## src/rtl/sobel_window_scheduler.sv

```systemverilog
// Raster-order scheduler for the Sobel stage: gates on rows already written to the
// window memory, issues one read per interior pixel, and presents windows with backpressure.
module sobel_window_scheduler #(
  parameter int DIM_W   = 16,
  parameter int MEM_LAT = 1
) (
  input  logic             clk,
  input  logic             reset,
  input  logic             frame_start,
  input  logic [DIM_W-1:0] height,
  input  logic [DIM_W-1:0] width,
  input  logic             gray_valid,
  input  logic             out_ready,
  output logic             rd_en,
  output logic [DIM_W-1:0] rd_h,
  output logic [DIM_W-1:0] rd_w,
  output logic             win_valid,
  output logic             win_border,
  output logic [DIM_W-1:0] out_h,
  output logic [DIM_W-1:0] out_w,
  output logic             busy,
  output logic             frame_done,
  output logic             size_err
);

  // Handshake: a window transfers on any rising clk where win_valid and out_ready are
  // both 1; while win_valid=1 and out_ready=0, out_h/out_w/win_border stay unchanged.
  typedef enum logic [2:0] {
    S_IDLE, S_WAIT_ROWS, S_ISSUE, S_WAIT_MEM, S_PRESENT, S_DONE
  } state_e;

  localparam logic [DIM_W-1:0] ONE      = {{(DIM_W-1){1'b0}}, 1'b1};
  localparam logic [DIM_W:0]   TWO      = {{(DIM_W-1){1'b0}}, 2'd2};
  localparam logic [2:0]       LAT_LAST = 3'(MEM_LAT - 1);

  state_e           state_q;
  logic [DIM_W-1:0] h_q, w_q, r_q, c_q, wcol_q, wrows_q;
  logic [2:0]       lat_q;
  logic             rd_en_q, win_valid_q, win_border_q, busy_q, frame_done_q, size_err_q;

  logic [DIM_W-1:0] h_last, w_last;
  logic [DIM_W:0]   need_rows, cap_rows;
  logic             rows_ready, last_col, last_pix, cur_border, next_border;

  function automatic logic is_border(input logic [DIM_W-1:0] r, c, r_last, c_last);
    return (r == '0) || (r == r_last) || (c == '0) || (c == c_last);
  endfunction

  always_comb begin
    h_last      = h_q - ONE;
    w_last      = w_q - ONE;
    need_rows   = {1'b0, r_q} + TWO;
    cap_rows    = (need_rows < {1'b0, h_q}) ? need_rows : {1'b0, h_q};
    rows_ready  = ({1'b0, wrows_q} >= cap_rows);
    last_col    = (c_q == w_last);
    last_pix    = last_col && (r_q == h_last);
    cur_border  = is_border(r_q, c_q, h_last, w_last);
    next_border = is_border(r_q, c_q + ONE, h_last, w_last);
  end

  always_ff @(posedge clk) begin
    if (reset) begin
      state_q      <= S_IDLE;
      h_q          <= '0;
      w_q          <= '0;
      r_q          <= '0;
      c_q          <= '0;
      wcol_q       <= '0;
      wrows_q      <= '0;
      lat_q        <= '0;
      rd_en_q      <= 1'b0;
      win_valid_q  <= 1'b0;
      win_border_q <= 1'b0;
      busy_q       <= 1'b0;
      frame_done_q <= 1'b0;
      size_err_q   <= 1'b0;
    end else begin
      frame_done_q <= 1'b0;
      // Write tracking saturates once all H rows have landed in window memory.
      if (state_q != S_IDLE && gray_valid && wrows_q < h_q) begin
        if (wcol_q == w_last) begin
          wcol_q  <= '0;
          wrows_q <= wrows_q + ONE;
        end else begin
          wcol_q <= wcol_q + ONE;
        end
      end
      case (state_q)
        S_IDLE: begin
          if (frame_start) begin
            h_q        <= height;
            w_q        <= width;
            r_q        <= '0;
            c_q        <= '0;
            wcol_q     <= '0;
            wrows_q    <= '0;
            busy_q     <= 1'b1;
            size_err_q <= (height == '0) || (width == '0);
            if (height == '0 || width == '0) begin
              state_q      <= S_DONE;
              frame_done_q <= 1'b1;
            end else begin
              state_q <= S_WAIT_ROWS;
            end
          end
        end
        S_WAIT_ROWS: begin
          if (rows_ready) begin
            state_q <= S_ISSUE;
            rd_en_q <= !cur_border;
          end
        end
        S_ISSUE: begin
          rd_en_q <= 1'b0;
          if (cur_border) begin
            state_q      <= S_PRESENT;
            win_valid_q  <= 1'b1;
            win_border_q <= 1'b1;
          end else begin
            state_q <= S_WAIT_MEM;
            lat_q   <= '0;
          end
        end
        S_WAIT_MEM: begin
          if (lat_q == LAT_LAST) begin
            state_q      <= S_PRESENT;
            win_valid_q  <= 1'b1;
            win_border_q <= 1'b0;
          end else begin
            lat_q <= lat_q + 3'd1;
          end
        end
        S_PRESENT: begin
          if (out_ready) begin
            win_valid_q  <= 1'b0;
            win_border_q <= 1'b0;
            if (last_col) begin
              c_q <= '0;
              r_q <= r_q + ONE;
            end else begin
              c_q <= c_q + ONE;
            end
            if (last_pix) begin
              state_q      <= S_DONE;
              frame_done_q <= 1'b1;
            end else if (last_col) begin
              state_q <= S_WAIT_ROWS;
            end else begin
              state_q <= S_ISSUE;
              rd_en_q <= !next_border;
            end
          end
        end
        S_DONE: begin
          state_q <= S_IDLE;
          busy_q  <= 1'b0;
        end
        default: state_q <= S_IDLE;
      endcase
    end
  end

  assign rd_en      = rd_en_q;
  assign rd_h       = r_q;
  assign rd_w       = c_q;
  assign win_valid  = win_valid_q;
  assign win_border = win_border_q;
  assign out_h      = r_q;
  assign out_w      = c_q;
  assign busy       = busy_q;
  assign frame_done = frame_done_q;
  assign size_err   = size_err_q;

endmodule
```

## config.mk

```make
export PLATFORM = ihp-sg13g2
export DESIGN_NAME = sobel_window_scheduler
export DESIGN_NICKNAME = d
export VERILOG_FILES = /design/src/rtl/sobel_window_scheduler.sv
export SDC_FILE = /design/constraint.sdc
export NUM_CORES = 1
export LEC_CHECK = 0
export ABC_AREA = 1
export BUFFER_PORTS_ARGS = -buffer_cell sg13g2_buf_2
export CORE_MARGIN = 24
export CORE_UTILIZATION = 45
export CTS_CLUSTER_SIZE = 6
export DETAILED_ROUTE_END_ITERATION = 7
export HOLD_SLACK_MARGIN = 0.03
export PLACE_DENSITY = 0.73
export SLEW_MARGIN = 20
export SYNTH_ARGS = -nofsm -noshare
export SYNTH_HDL_FRONTEND = slang
export SYNTH_SLANG_ARGS = --single-unit
```

## constraint.sdc

```tcl
create_clock -name clk -period 3 [get_ports clk]
set_clock_uncertainty 0.05 [all_clocks]
set_input_delay 0.6 -clock clk [delete_from_list [all_inputs] [get_ports clk]]
set_output_delay 0.6 -clock clk [all_outputs]
set_load 0.02 [all_outputs]
```

==> impl_metrics.py, run 1 <==
metrics = {
    "drt": {
        "vias": 7803,
        "wl_per_cell_um": 24.2,
        "drtIter0Drc": 405,
        "detail_route.drc_violations": 0,
        "wl_um": 32500,
        "firstDrtPassIters": 5,
        "ant_nets": 0,
        "viasPerCell": 5.81,
    },
    "hold_path": {
        "hold_path_class": "reg2reg",
        "hold_path_end": "rd_en",
        "whs_path_depth": 2,
        "min_from": "rd_en",
    },
    "cells_and_area": {
        "antenna_cells": 0,
        "regArea_um2": 5300,
        "multi_input_area_um2": 7330,
        "drive_above_1_share_pct": 15.8,
        "nFillCells": 1705,
        "final_common_cell": "nand2_1",
        "final_nets": 1378,
        "final_core_util_pct": 55.9,
        "final_cell_mix": "163 x nand2_1, 134 x inv_1, 115 x buf_2",
        "syn_to_final_growth_pct": 20.0,
        "fin_area_um2": 16700,
        "layout.cells.non_filler": 1343,
    },
    "critical_path": {
        "critical_path.cell_chain": "nor2_2, nand4_1, buf_2, nor3_2, nand4_1, buf_2, nor3_2, nand3_1, buf_4, nor2_2, nand2_2, nand3_1, nand3_1, nor2_2, nand4_1, buf_2, nor3_2, nand4_1, nor3_2, nand4_1, buf_2, nor3_1, nor3_1",
        "r2r_end": "wrows_q[14]",
        "r2r-start": "w_q[0]",
        "end_kind": "flop",
        "cp.required_ns": 3.13,
        "critPathArrivalTime_ns": 3.14,
        "cp_slowest_cell": "nor3_2",
        "cp_max_fo": 5,
        "worst-r2r-cell-count": 23,
        "cpPeakStageDelay_ns": 0.20,
        "critPathKind": "reg2reg",
        "ff2ff_setup_slack_ns": -0.01,
        "cpMostUsedCell": "nand4_1",
        "cp-start-kind": "flop",
    },
    "job": {
        "drv_cap": 0,
    },
    "grt": {
        "antenna_found_initial": 0,
        "grt_usage_pct": 8.28,
        "grt_pass1_wl_um": 49200,
        "grt_overflow": 0,
        "grt_max_degree": 17,
        "grt_pass1_vias": 7492,
    },
    "sta": {
        "drv_fanout": 1,
        "slew_headroom_pct": 81.5,
        "fmaxAchievable_mhz": 332,
        "rsz0062_at_grt": "true",
        "holdWs_ns": 0.239,
        "worst_pin_slew_ns": 0.463,
        "setup_ws_ns": -0.0138,
        "min_period_ns": 3.01,
        "maxSlewViolCount": 0,
        "setup_violations": 2,
        "hold_viol_final": 0,
        "period_share_pct": 100,
    },
    "clock_tree": {
        "cts_buffers": 17,
        "htree_levels": 4,
        "cts_root_buf": "buf_8",
        "clk_latency_ns": 0.30,
        "path_clk_slew_ns": 0.03,
        "tritoncts": "done",
        "cts_buffer_depth": 2,
        "cts_sinks": 108,
    },
    "pwr": {
        "clkPwrFrac_pct": 21.7,
        "fin_total_pwr_mw": 5.63,
        "netSwitchingFraction_pct": 32.3,
        "combPwrFrac_pct": 36.6,
        "p_per_area_nw_per_um2": 337,
        "seqPwrFrac_pct": 41.7,
        "p_sw_mw": 1.82,
        "vdd_ir_drop_max_mv": 17.6,
        "leakagePower_nw": 896,
        "cell_internal_pwr_mw": 3.81,
    },
    "die": {
        "io_pins": 107,
        "num_rows": 45,
        "die_h_um": 224,
        "die-area_um2": 50100,
        "num_tap_cells": 0,
        "initial_core_util_pct": 46.6,
        "die_w_um": 224,
        "core_um2": 29900,
    },
    "place": {
        "port_buffers": 106,
        "dp_hpwl_um": 26100,
        "dp.cells": 1285,
        "placed_cell_area_um2": 15500,
        "globalplace.congestion": 0.540,
    },
    "logic_synthesis": {
        "syn_area_um2": 13900,
        "ys.flop_type": "dfrbpq_1",
        "syn_inst": 1087,
        "yosysUniqueCellTypes": 31,
        "avgSynthCellArea_um2": 12.8,
        "yosysSeqAreaShare_pct": 38.0,
        "yosysWarnings": 1,
        "synth_seq_cells": 108,
    },
    "outcome": {
        "violations": "fanout limit, setup timing",
        "outcome": "finished, violations left",
    },
}
-- cell type report --
| cell class | instances | share of cell area [%] |
|---|---|---|
| tie | 108 | 4.69 |
| multi-input combinational | 758 | 43.9 |
| clock buffer | 17 | 4.49 |
| clock inverter | 4 | 0.130 |
| sequential | 108 | 31.7 |
| inverter | 141 | 4.76 |
| timing repair buffer | 207 | 10.3 |
-- stage by stage --
step	worst slack [ns]	setup TNS, ns
6_report	-0.0138	-0.0243
5_1_grt	-0.221	-1.93
2_1_floorplan	0.424	0
4_1_cts	0.00526	0
3_5_place_dp	-0.0699	-0.0804
3_3_place_gp	0.0297	0
-- critical path, delay by kind of cell, from the launching register on --
family,cells,cell delay (ns)
buffers and inverters,5,0.58
flip-flops,1,0.19
AND/OR/NAND/NOR,18,2.09
-- synth_stat cells (10+ instances only) --
cell type  number  area, um^2
buf_1          72         523
o21ai_1        67         608
nor3_1         49         445
dfrbpq_1      108        5290
nand4_1        26         283
xor2_1         15         218
a22oi_1        39         423
nor2_2         10         109
a21oi_1        72         653
nor4_1         21         229
nand3_1        32         290
xnor2_1        76        1100
nand2_1       177        1280
nor2_1        116         842
nor2b_1        14         127
inv_1         138         751
-- registers in the layout, indices dropped and copies added (netlist names) --
name / cells
state_q: 3
out_h: 16
frame_done: 1
out_w: 16
rd_en: 1
w_q: 16
wcol_q: 16
h_q: 16
wrows_q: 16
size_err: 1
busy: 1
win_border: 1
win_valid: 1
lat_q: 3
-- power groups by stage --
stage / combinational [mW] / clock [mW] / sequential [mW]
floorplan: 1.42 / 0 / 2.34
detailed placement: 1.91 / 0 / 2.35
global placement: 1.87 / 0 / 2.35
finish: 2.06 / 1.22 / 2.35
global route: 2.29 / 1.30 / 2.36
CTS: 1.93 / 1.25 / 2.33
-- worst max-delay path by stage --
stage / start / end / slack (ns) / cells past startpoint
final: w_q[0] / wrows_q[14] / -0.01 / 23
after global routing: w_q[4] / wrows_q[13] / -0.22 / 24
after CTS: w_q[2] / wrows_q[14] / 0.005 / 19
after detailed placement: h_q[2] / wcol_q[15] / -0.07 / 30
after global placement: h_q[2] / wcol_q[15] / 0.03 / 30
after floorplan: w_q[0] / wrows_q[14] / 0.42 / 20
-- metal layers --
layer | up-vias | GRT usage (%) | wire length, um
Metal5 | - | 0 | 115
Metal4 | 11 | 0.0517 | 1440
Metal3 | 256 | 13.7 | 14500
Metal2 | 3518 | 20.0 | 16500
Metal1 | 4018 | - | -
-- what timing repair did --
| item | 4_1_cts | 5_1_grt |
|---|---|---|
| setup buffers | 1 | 36 |
| gates resized for setup | 3 | 50 |
| pin swaps | 2 | 26 |
| setup endpoints to repair | 3 | 37 |
| hold buffers | 0 | 0 |
-- kinds of logic (layout without fill, tap and decap cells) --
kind of cell	count (synthesis)	count (layout)	share of synthesized area (%)
XOR/XNOR	91	91	9.50
other	1	108	0.0522
buffers and inverters	220	369	10.3
AND/OR/NAND/NOR	476	476	28.7
flip-flops	108	108	38.0
AO/OA/AOI/OAI	191	191	13.4
Power figures use the tool's default switching activity.
==> run 2, diff against run 1 <==
CORE_UTILIZATION = 25   (was 45)
PLACE_DENSITY = 0.49   (was 0.73)
RECOVER_POWER = 50   (was unset)
==> impl_metrics.py, run 2 (same netlist as run 1, synthesis figures left out) <==
metrics = {
    "place": {
        "dp_hpwl_um": 29000,
        "port_buffers": 106,
        "globalplace.congestion": 0.499,
        "dp.cells": 1313,
    },
    "clock_tree": {
        "cts_root_buf": "buf_8",
        "cts_sinks": 108,
        "path_clk_slew_ns": 0.03,
        "cts_buffer_depth": 2,
        "cts_buffers": 17,
        "htree_levels": 4,
        "postCtsHoldBufs": 0,
        "clk_latency_ns": 0.30,
        "tritoncts": "done",
    },
    "die": {
        "io_pins": 107,
        "die_h_um": 284,
        "die-area_um2": 80600,
        "initial_core_util_pct": 25.6,
        "core_um2": 54300,
        "num_rows": 61,
        "num_tap_cells": 0,
        "die_w_um": 284,
    },
    "cells_and_area": {
        "final_common_cell": "buf_1",
        "final_cell_mix": "170 x buf_1, 168 x nand2_1, 141 x inv_1",
        "layout.cells.non_filler": 1361,
        "antenna_cells": 0,
        "drive_above_1_share_pct": 9.85,
        "regArea_um2": 5290,
        "multi_input_area_um2": 7320,
        "syn_to_final_growth_pct": 20.0,
        "final_nets": 1396,
        "nFillCells": 3815,
        "final_core_util_pct": 30.7,
    },
    "drt": {
        "drtIter0Drc": 356,
        "ant_nets": 0,
        "wl_metal3_um": 15800,
        "wl_per_cell_um": 25.8,
        "wl_um": 35100,
        "wl_metal4_um": 785,
        "vias": 7501,
        "wl_metal2_um": 18500,
        "firstDrtPassIters": 4,
        "detail_route.drc_violations": 0,
        "viasPerCell": 5.51,
    },
    "sta": {
        "setup_violations": 0,
        "period_share_pct": 99.5,
        "hold_viol_final": 0,
        "drv_fanout": 1,
        "min_period_ns": 2.99,
        "worst_pin_slew_ns": 0.488,
        "maxSlewViolCount": 0,
        "fmaxAchievable_mhz": 335,
        "rsz0062_at_grt": "true",
        "slew_headroom_pct": 80.6,
    },
    "outcome": {
        "outcome": "finished, violations left",
        "violations": "fanout limit",
    },
    "critical_path": {
        "critPathKind": "reg2reg",
        "worst-r2r-cell-count": 24,
        "cpPeakStageDelay_ns": 0.18,
        "cp_slowest_cell": "dfrbpq_1",
        "ff2ff_setup_slack_ns": 0.01,
        "critPathArrivalTime_ns": 3.10,
        "r2r_end": "wrows_q[10]",
        "end_kind": "flop",
        "cp-start-kind": "flop",
        "cp.required_ns": 3.12,
        "cp_max_fo": 4,
        "r2r-start": "w_q[1]",
        "critical_path.cell_chain": "nor2_2, nand4_1, buf_2, nor3_2, nand4_1, buf_4, nor3_2, buf_2, nand3_1, buf_1, nand2_2, xnor2_1, nand3_1, nor2_2, nand4_1, nor3_2, nand4_1, buf_2, nor3_2, buf_1, buf_1, buf_1, nor2_1, nor3_1",
    },
    "grt": {
        "grt_max_degree": 17,
        "grt_pass1_vias": 7644,
        "grt_pass1_wl_um": 52700,
        "grt_usage_pct": 5.69,
        "grt_overflow": 0,
        "antenna_found_initial": 0,
    },
    "hold_path": {
        "hold_path_class": "reg2reg",
        "whs_path_depth": 2,
        "min_from": "rd_en",
        "hold_path_end": "rd_en",
    },
    "pwr": {
        "p_per_area_nw_per_um2": 339,
        "leakagePower_nw": 2380,
        "fin_total_pwr_mw": 5.66,
        "vdd_ir_drop_max_mv": 19.8,
    },
    "job": {
        "drv_cap": 0,
    },
}
run 2: cell types whose count changed in the layout (fill, tap and decap cells not counted), moves of 2 or more:
| cell | before | now |
|---|---|---|
| nor2_1 | 100 | 103 |
| nor3_1 | 45 | 42 |
| nand2_2 | 23 | 18 |
| inv_1 | 134 | 141 |
| buf_2 | 115 | 51 |
| dfrbpq_2 | 5 | 1 |
| nand2_1 | 163 | 168 |
| inv_4 | 2 | 0 |
| inv_2 | 9 | 4 |
| nor3_2 | 10 | 13 |
| dfrbpq_1 | 103 | 107 |
| buf_1 | 90 | 170 |
| nor2_2 | 26 | 23 |
| buf_4 | 2 | 4 |
run 2: layout make-up:
cell class	count	share of cell area [%]
Sequential cell	108	31.7
Clock buffer	17	4.49
Clock inverter	4	0.130
Timing Repair Buffer	225	10.5
Inverter	141	4.64
Multi-Input combinational cell	758	43.8
Tie cell	108	4.69
run 2: per-layer routing:
metal / up-vias / part of all wire, % / global-route usage (%)
Metal1: 4064 / - / -
Metal5: - / 0 / 0
Metal4: 0 / 2.2 / 0
Metal2: 3308 / 53 / 13.7
Metal3: 129 / 45 / 9.48
run 2: worst max path at each step:
stage | endpoint | start | depth (start not counted) | slack [ns]
after detailed placement | wcol_q[15] | h_q[2] | 30 | -0.09
final | wrows_q[10] | w_q[1] | 24 | 0.01
after global routing | wrows_q[10] | w_q[1] | 24 | -0.18
after global placement | wcol_q[15] | h_q[2] | 30 | -0.05
after floorplan | wrows_q[14] | w_q[0] | 20 | 0.42
after CTS | state_q[2] | h_q[1] | 26 | 0.0003
run 2: timing repair:
item,in CTS,in global routing
pin swaps,0,27
setup buffers,0,27
endpoints found under the setup margin,2,31
hold endpoints to repair,0,0
gates resized for setup,2,37
run 2: stage by stage:
| step | hold WS, ns | setup TNS (ns) | worst slack, ns | instance area, um^2 |
|---|---|---|---|---|
| 5_1_grt | 0.264 | -1.28 | -0.181 | 16700 |
| 4_1_cts | 0.248 | 0 | 0.000292 | 16500 |
| 3_5_place_dp | 0.234 | -0.0935 | -0.0935 | 15700 |
| 3_3_place_gp | 0.236 | -0.0510 | -0.0510 | 15700 |
| 6_report | 0.238 | 0 | 0.0149 | 16700 |
| 2_1_floorplan | 0.223 | 0 | 0.424 | 14700 |
run 2: where the power goes:
group | switching [mW] | internal (mW)
Clock | 0.454 | 0.803
Sequential | 0.122 | 2.22
Combinational | 1.27 | 0.784
run 2: critical path: cells and delay by family (launching register included):
kind,cells,cell delay [ns]
XOR/XNOR,1,0.09
buffers and inverters,8,0.85
flip-flops,1,0.18
AND/OR/NAND/NOR,15,1.66
